## config.mk

```make
export PLATFORM = ihp-sg13g2
export DESIGN_NAME = flash_spi_reader
export DESIGN_NICKNAME = d
export VERILOG_FILES = /design/src/rtl/flash_spi_reader.sv
export SDC_FILE = /design/constraint.sdc
export NUM_CORES = 1
export LEC_CHECK = 0
export BUFFER_PORTS_ARGS = -buffer_cell sg13g2_buf_2
export CELL_PAD_IN_SITES_DETAIL_PLACEMENT = 2
export CELL_PAD_IN_SITES_GLOBAL_PLACEMENT = 2
export CORE_ASPECT_RATIO = 0.9
export CORE_UTILIZATION = 37
export DETAILED_ROUTE_END_ITERATION = 8
export GPL_TIMING_DRIVEN = 0
export PLACE_DENSITY_LB_ADDON = 0.1
export SLEW_MARGIN = 15
export SYNTH_ARGS = -nofsm -noshare
export SYNTH_HDL_FRONTEND = slang
export SYNTH_SLANG_ARGS = --single-unit
```

## constraint.sdc

```tcl
create_clock -name clk_in -period 1.3 [get_ports clk_in]
set_clock_uncertainty 0.15 [all_clocks]
set_input_delay 0.13 -clock clk_in [delete_from_list [all_inputs] [get_ports clk_in]]
set_output_delay 0.13 -clock clk_in [all_outputs]
set_load 0.01 [all_outputs]
```

## src/rtl/flash_spi_reader.sv

```systemverilog
// SPI mode-0 master that reads the FPGA configuration flash for the STM32 bus interface.
// Sends an opcode, an optional start address, then streams one byte per continue_read request.
module flash_spi_reader #(
   parameter int          CLK_DIV     = 2,
   parameter logic [7:0]  READ_OPCODE = 8'h03,
   parameter logic [23:0] START_ADDR  = 24'h000000
) (
   input  logic       clk_in,
   input  logic       reset_in,
   input  logic [7:0] cmd_in,
   input  logic       enable,
   input  logic       continue_read,
   output logic [7:0] data_out,
   output logic       busy,
   output logic       flash_cs_n,
   output logic       flash_sck,
   output logic       flash_mosi,
   input  logic       flash_miso
);

   localparam int               DIV_W    = (CLK_DIV > 1) ? $clog2(CLK_DIV) : 1;
   localparam logic [DIV_W-1:0] DIV_LAST = DIV_W'(CLK_DIV - 1);

   typedef enum logic [2:0] {IDLE, CMD, ADDR, XFER, READY} state_t;

   state_t           state;
   logic             enable_q;
   logic [7:0]       opcode;
   logic [22:0]      tx;
   logic [7:0]       rx;
   logic [DIV_W-1:0] div_cnt;
   logic [2:0]       byte_bit;
   logic [4:0]       addr_bit;
   logic             tail;
   logic             div_wrap;

   assign div_wrap = (div_cnt == DIV_LAST);

   // tx holds the bits still to be sent after the one currently on flash_mosi.
   // tail marks the final SCK-low half-period of a received byte before it is published.
   always_ff @(posedge clk_in or posedge reset_in) begin
      if (reset_in) begin
         state      <= IDLE;
         enable_q   <= 1'b0;
         opcode     <= '0;
         tx         <= '0;
         rx         <= '0;
         div_cnt    <= '0;
         byte_bit   <= '0;
         addr_bit   <= '0;
         tail       <= 1'b0;
         data_out   <= 8'hFF;
         busy       <= 1'b0;
         flash_cs_n <= 1'b1;
         flash_sck  <= 1'b0;
         flash_mosi <= 1'b0;
      end else begin
         enable_q <= enable;
         if (!enable) begin
            state      <= IDLE;
            div_cnt    <= '0;
            byte_bit   <= '0;
            addr_bit   <= '0;
            tail       <= 1'b0;
            busy       <= 1'b0;
            flash_cs_n <= 1'b1;
            flash_sck  <= 1'b0;
            flash_mosi <= 1'b0;
         end else begin
            case (state)
               IDLE: begin
                  div_cnt <= '0;
                  if (!enable_q) begin
                     opcode     <= cmd_in;
                     data_out   <= 8'hFF;
                     busy       <= 1'b1;
                     flash_cs_n <= 1'b0;
                     flash_sck  <= 1'b0;
                     flash_mosi <= cmd_in[7];
                     tx         <= {cmd_in[6:0], 16'h0000};
                     byte_bit   <= '0;
                     addr_bit   <= '0;
                     tail       <= 1'b0;
                     state      <= CMD;
                  end
               end
               READY: begin
                  if (continue_read) begin
                     busy       <= 1'b1;
                     flash_mosi <= 1'b0;
                     tx         <= '0;
                     byte_bit   <= '0;
                     tail       <= 1'b0;
                     state      <= XFER;
                  end
               end
               default: begin
                  div_cnt <= div_wrap ? '0 : div_cnt + 1'b1;
                  if (div_wrap) begin
                     if (tail) begin
                        data_out <= rx;
                        busy     <= 1'b0;
                        tail     <= 1'b0;
                        state    <= READY;
                     end else if (!flash_sck) begin
                        flash_sck <= 1'b1;
                        rx        <= {rx[6:0], flash_miso};
                     end else begin
                        flash_sck <= 1'b0;
                        case (state)
                           CMD: begin
                              byte_bit <= byte_bit + 3'd1;
                              if (byte_bit == 3'd7) begin
                                 if (opcode == READ_OPCODE) begin
                                    state      <= ADDR;
                                    addr_bit   <= '0;
                                    flash_mosi <= START_ADDR[23];
                                    tx         <= START_ADDR[22:0];
                                 end else begin
                                    state      <= XFER;
                                    flash_mosi <= 1'b0;
                                    tx         <= '0;
                                 end
                              end else begin
                                 flash_mosi <= tx[22];
                                 tx         <= {tx[21:0], 1'b0};
                              end
                           end
                           ADDR: begin
                              if (addr_bit == 5'd23) begin
                                 addr_bit   <= '0;
                                 byte_bit   <= '0;
                                 state      <= XFER;
                                 flash_mosi <= 1'b0;
                                 tx         <= '0;
                              end else begin
                                 addr_bit   <= addr_bit + 5'd1;
                                 flash_mosi <= tx[22];
                                 tx         <= {tx[21:0], 1'b0};
                              end
                           end
                           default: begin
                              byte_bit   <= byte_bit + 3'd1;
                              flash_mosi <= 1'b0;
                              if (byte_bit == 3'd7) begin
                                 tail <= 1'b1;
                              end
                           end
                        endcase
                     end
                  end
               end
            endcase
         end
      end
   end

endmodule

```

==> metrics, run 1 <==
number of vias in the routed layout=about 2,200; pins over their fanout limit=0; start-to-end type of the worst setup path=reg2reg; CTS sink count=approximately 50; die span in x=152 um; drc violations=0; wire length after detailed routing=11.3 mm; area of the core=approximately 12,000 um2; largest area contributor in the netlist=sg13g2_dfrbpq_1; endpoint of the worst register-to-register path=addr_bit[0]; row cnt=27; top library cells by usage in the layout, fill and taps aside=sg13g2_dfrbpq_1, sg13g2_buf_1, sg13g2_buf_2; wire length per cell after detailed routing=31.0 um; cell types with the largest area share after synthesis=sg13g2_dfrbpq_1, sg13g2_mux2_1, sg13g2_a21o_1; violations in the final reports=setup timing; worst max-slew margin expressed relative to the limit=89.3%; worst-path cell chain=buf_8, buf_16, nor4_2, buf_2, nor2_2, a22oi_1, buf_8, mux2_2; post-synth cell types=30; insertion delay of the later-clocked pin in the worst-skew pair=240 ps; antenna violations before repair=0; crit start category=register; slowest stage cell, crit path=sg13g2_dfrbpq_2; Static Leak=a little under 0.4 uW; starting density of the core=38.3%; gate family responsible for the most delay along the worst path=buffers and inverters; Tap Count=0; number of instances in the synthesized netlist=254; netlist area before placement=4560 um2; cell repeated most along the worst path=sg13g2_buf_8; Die Y-Extent=about 140 um; area share of the largest cell type after synthesis=52.6%; count of state elements after synthesis=a little under 50; data arrival time of the critical path=1340 ps; mean instance size in the synthesized netlist=18.0 um2; clock-pin slew of the registers on the worst-case setup and hold paths=60 ps; startpoint of the most critical register-to-register path=state[1]; required time of the worst setup path=approximately 1300 ps; Setup TNS Final=-309 ps; count of antenna-violating nets left after detailed routing=0; delay of the slowest cell on the worst path=210 ps; Max Slew Vio Count=0; placer congestion estimate=0.446; maximum frequency from static timing analysis=734 MHz; clock period minus worst slack=1360 ps; total power per unit cell area=about 960 nW/um2; clock root cell=sg13g2_buf_4; layout overhead on the synthesized area=33.4%; net total in the final layout=about 370; total global routing track utilization=6.91%; status=finished with violations; wire length of the first global-routing pass=between 15 and 20 mm; iteration count of the initial detailed-routing pass=4; detailed router's first-iteration violation count=131; maximum fanout along the worst path=6; clock tree buffer depth=2; final setup margin=-62.0 ps; Syn Nets=267; depth of the CTS H-tree=3; count of endpoints failing hold in the final timing report=0; commonest non-fill, non-tap cell in the layout=sg13g2_dfrbpq_1; via count of the first global-routing pass=around 2,300; type of the worst min-delay path=in2async; Num CTS Buffers=9; fraction of layout instances using a drive strength above 1=27.7%; total instance count after detailed placement=about 300; ANT cells=0; maxcap violations=0; maximum number of pins on one net before global-route repair=9; sequential-to-total area share from yosys stat=52.6%; worst vdd ir=13,200 uV; Crit. End Element=register; count of port buffers added during placement=24; post-route clock period utilization=105%; critical path buffer and inverter count=4; vias per cell=6.14; flop-to-flop setup slack=-60 ps; Yosys warning count=1; gr ovfl total=0; Setup violations, final=15; boundary pin count=25; cells on worst reg2reg path=8; Total Die Area=21,300 um2; setup repair after global routing missed its margin=true; HPWL after detailed placement=7.34 mm; Layout Cells excl Fill=365; transition time at the pin with the least slew margin=268 ps; clock tree from TritonCTS=built
==> through the flow <==
| stage | setup WS (ps) | hold slack (ps) | power [uW] | util (%) | cell area [um2] |
|---|---|---|---|---|---|
| floorplan | 32.9 | 12.2 | 4020 | - | 4560 |
| global placement | -241 | 88.6 | 4440 | 40.1 | 4780 |
| detailed placement | -420 | 90.0 | 4550 | 41.2 | 4910 |
| CTS | -52.7 | 58.5 | 5560 | 47.8 | 5680 |
| global route | -118 | 86.5 | 6180 | 51.1 | 6080 |
| finish | -62.0 | 85.5 | 5860 | 51.1 | 6080 |
==> repair_timing <==
action | in CTS | in global routing
cloned | 0 | 0
hold buffers | 11 | 0
resized for setup | 42 | 33
pin swaps | 18 | 29
setup buffers | 20 | 23
hold endpoints to repair | 15 | 0
setup endpoints to repair | 44 | 50
==> where the power goes <==
group | switching, uW | internal, uW
Clock | 370 | 272
Combinational | 984 | 1210
Sequential | 237 | 2790
Total | 1590 | 4270
==> how the worst max path moves through the flow <==
stage              start           to  cells past startpoint  slack (ps)
5_1_grt         state[1]  addr_bit[2]                      9        -120
6_report        state[1]  addr_bit[0]                      8         -60
2_1_floorplan  flash_sck  addr_bit[0]                      4          30
3_5_place_dp    state[0]  data_out[0]                     10        -420
3_3_place_gp   flash_sck  addr_bit[0]                      4        -240
4_1_cts         state[0]       tx[18]                      8         -50
==> worst min-delay path, cell delays in order <==
cell and delay [ps]:
sg13g2_buf_2 60, sg13g2_inv_2 20, sg13g2_buf_1 130
==> cells in the mapped netlist (all sizes together) <==
| cell | n |
|---|---|
| nor4 | 3 |
| a221oi | 2 |
| nand2 | 17 |
| and2 | 4 |
| xnor2 | 2 |
| nor3 | 15 |
| nand4 | 3 |
| mux2 | 20 |
| or3 | 2 |
| or4 | 1 |
| a21oi | 12 |
| dfrbpq | 49 |
| nand2b | 8 |
| nor2b | 7 |
| nand3 | 14 |
| a21o | 19 |
| o21ai | 18 |
| nor2 | 12 |
| a22oi | 8 |
| nand3b | 2 |
| inv | 22 |
| buf | 10 |
| and3 | 2 |
| or2 | 2 |
==> sequential cells by signal (all words and copies together) (netlist names), 3 cells and up <==
name and cells:
tx 7, state 3, addr_bit 5, opcode 8, rx 8, data_out 8
byte_bit 3
==> routing by layer <==
layer | wire (um) | vias up | global-route usage (%)
Metal5 | 0 | - | 0
Metal1 | - | 1146 | -
Metal3 | 4470 | 35 | 10.2
Metal2 | 6670 | 1061 | 18.6
Metal4 | 172 | 0 | 0
==> cells by family (layout without fill, tap and decap cells) <==
| logic type | Yosys count | count (layout) | synth area share [%] |
|---|---|---|---|
| AO/OA/AOI/OAI | 59 | 59 | 13.9 |
| XOR/XNOR | 2 | 2 | 0.637 |
| buffers and inverters | 32 | 143 | 6.45 |
| flip-flops | 49 | 49 | 52.6 |
| multiplexers | 20 | 20 | 8.00 |
| AND/OR/NAND/NOR | 92 | 92 | 18.3 |
==> cell type report <==
| class | instances | area [um2] |
|---|---|---|
| Buffer | 10 | 194 |
| Clock buffer | 9 | 131 |
| Clock inverter | 7 | 38.1 |
| Fill cell | 759 | 5820 |
| Inverter | 22 | 122 |
| Multi-Input combinational cell | 173 | 1980 |
| Sequential cell | 49 | 2410 |
| Timing Repair Buffer | 95 | 1200 |
(Power assumes the default switching activity.)
==> run 2, diff against run 1 <==
PLACE_DENSITY_LB_ADDON = 0.2   (was 0.1)
SLEW_MARGIN = default   (was 15)
==> run 2 against run 1 <==
Net effect:
- cell count grew 2.2%
- via count grew 11%
- the run still ends with setup timing unresolved
- largest power group unchanged
- global-route usage is essentially flat
- die area is the same
==> metrics, run 2 (synthesized netlist as in run 1, its figures left out) <==
wire length of the first global-routing pass=16.7 mm (+1.1%); commonest non-fill, non-tap cell in the layout=sg13g2_buf_1; DRT Metal2 WL=7.48 mm (+12%); maximum fanout along the worst path=8 (+2); count of endpoints failing hold in the final timing report=0 (unchanged); total global routing track utilization=6.94% (+0.028 points); gr ovfl total=0 (unchanged); violations in the final reports=setup timing; setup repair after global routing missed its margin=true; proportion of power drawn by combinational gates=38.7% (+1.3 points); Static Leak=0.398 uW (+0.75%); fraction of layout instances using a drive strength above 1=26.0% (-1.7 points); boundary pin count=25 (unchanged); number of vias in the routed layout=2,487 (+11%); fin util=51.4% (+0.34 points); total instance count after detailed placement=296 (unchanged); placer congestion estimate=0.454 (+1.8%); transition time at the pin with the least slew margin=252 ps (-16.0 ps); vias per cell=6.67 (+8.5%); startpoint of the most critical register-to-register path=state[1]; Tap Count=0 (unchanged); pins over their fanout limit=0 (unchanged); HPWL after detailed placement=7.04 mm (-4.1%); standard cell area after detailed placement=4910 um2 (unchanged); Max Slew Vio Count=0 (unchanged); wire length per cell after detailed routing=34.8 um (+12%); Setup violations, final=29 (+14); required time of the worst setup path=1270 ps (about the same); Setup TNS Final=-2100 ps (-1790 ps); maxcap violations=0 (unchanged); count of port buffers added during placement=24 (unchanged); area of the core=11,900 um2 (unchanged); die span in x=152 um (unchanged); CTS sink count=49 (unchanged); clock tree from TritonCTS=built; net total in the final layout=381 (+2.1%); post-route cell area=6120 um2 (+0.66%); total power per unit cell area=991 nW/um2 (+2.8%); cells on worst reg2reg path=8 (unchanged); Die Y-Extent=140 um (unchanged); Critical path destination=opcode[4]; status=finished with violations; flop-to-flop setup slack=-150 ps (-90 ps); antenna violations before repair=0 (unchanged); maximum frequency from static timing analysis=688 MHz (-6.3%); maximum number of pins on one net before global-route repair=9 (unchanged); worst max-slew margin expressed relative to the limit=89.9% (+0.64 points); Setup Slack @ Placement=-384 ps (+36.7 ps); clock-pin slew of the registers on the worst-case setup and hold paths=60 ps (about the same); drc violations=0 (unchanged); data arrival time of the critical path=1420 ps (+80 ps); final setup margin=-154 ps (-91.7 ps); Net Switching=1750 uW (+10%); worst vdd ir=6830 uV (-48%); post-route clock period utilization=112% (+7.1 points); detailed router's first-iteration violation count=169 (+29%); top library cells by usage in the layout, fill and taps aside=sg13g2_buf_1, sg13g2_dfrbpq_1, sg13g2_buf_2; clock root cell=sg13g2_buf_4; wire length after detailed routing=13.0 mm (+15%); Internal Pwr Total=4310 uW (+1.0%); launching element of the worst setup path=state[1]; number of fill cells=739 (-2.6%); clock tree buffer depth=2 (unchanged); via count of the first global-routing pass=2,394 (+2.7%); endpoint of the worst register-to-register path=opcode[4]; starting density of the core=38.3% (unchanged); Total Die Area=21,300 um2 (unchanged); Detail Route Metal3 WL=4.98 mm (+12%); type of the worst min-delay path=in2reg; start-to-end type of the worst setup path=reg2reg; Largest regs=data_out (8), opcode (8), rx (8); Layout Cells excl Fill=373 (+2.2%); insertion delay of the later-clocked pin in the worst-skew pair=240 ps (about the same); Num CTS Buffers=9 (unchanged); iteration count of the initial detailed-routing pass=4 (unchanged); layout overhead on the synthesized area=34.3%; clock period minus worst slack=1450 ps (+91.7 ps); ANT cells=0 (unchanged); WL Metal4=529 um (+210%); Crit. End Element=register; Switching Fraction=28.9% (+1.8 points); depth of the CTS H-tree=3 (unchanged); part of the total power dissipated in the clock network=11.1% (about the same); count of antenna-violating nets left after detailed routing=0 (unchanged); crit start category=register; sequential fraction of design power=50.2% (-1.4 points); row cnt=27 (unchanged)
==> run 2: metal layers <==
metal	GRT usage, %	share of wire, %
Metal3	9.67	38
Metal5	0	0
Metal2	19.3	58
Metal4	0.109	4.1
==> run 2: worst min-delay path by stage <==
stage,from,endpoint,slack [ps],depth (start not counted)
2_1_floorplan,enable,enable_q,10,0
3_3_place_gp,enable,enable_q,90,1
3_5_place_dp,enable,enable_q,90,1
4_1_cts,continue_read,state[2],50,4
5_1_grt,continue_read,state[2],80,4
6_report,continue_read,state[2],70,4
==> run 2: layout make-up <==
cell class / instances / area (um2) / share of cell area, %
sequential: 49 / 2410 / 39.4
buffer: 10 / 194 / 3.17
timing repair buffer: 103 / 1250 / 20.5
multi-input combinational: 173 / 1970 / 32.2
clock inverter: 7 / 38.1 / 0.622
inverter: 22 / 122 / 1.99
clock buffer: 9 / 131 / 2.13
==> run 2: worst max-delay path, stage by stage, from the launching register on <==
cell	delay [ps]
sg13g2_dfrbpq_2	220
sg13g2_or2_1	140
sg13g2_buf_8	90
sg13g2_buf_16	70
sg13g2_nor2_2	110
sg13g2_nand3b_1	170
sg13g2_buf_4	140
sg13g2_buf_16	80
sg13g2_mux2_1	150
==> run 2: what timing repair did <==
item | in CTS | in global routing
endpoints found under the hold margin | 15 | 0
setup buffers | 22 | 31
hold buffers | 11 | 0
pin swaps | 17 | 25
endpoints found under the setup margin | 44 | 33
gates resized for setup | 41 | 34
==> run 2: stage by stage <==
stage | total power [uW] | hold slack (ps)
floorplan | 4020 | 12.2
global placement | 4430 | 86.6
detailed placement | 4530 | 88.1
CTS | 5550 | 54.0
global route | 6360 | 82.3
finish | 6070 | 71.5
==> run 2: power by group through the flow <==
stage          clock [uW]  combinational (uW)  sequential, uW
4_1_cts               665                1860            3030
5_1_grt               744                2530            3090
3_5_place_dp            0                1490            3040
2_1_floorplan           0                1050            2970
6_report              674                2350            3050
3_3_place_gp            0                1410            3020
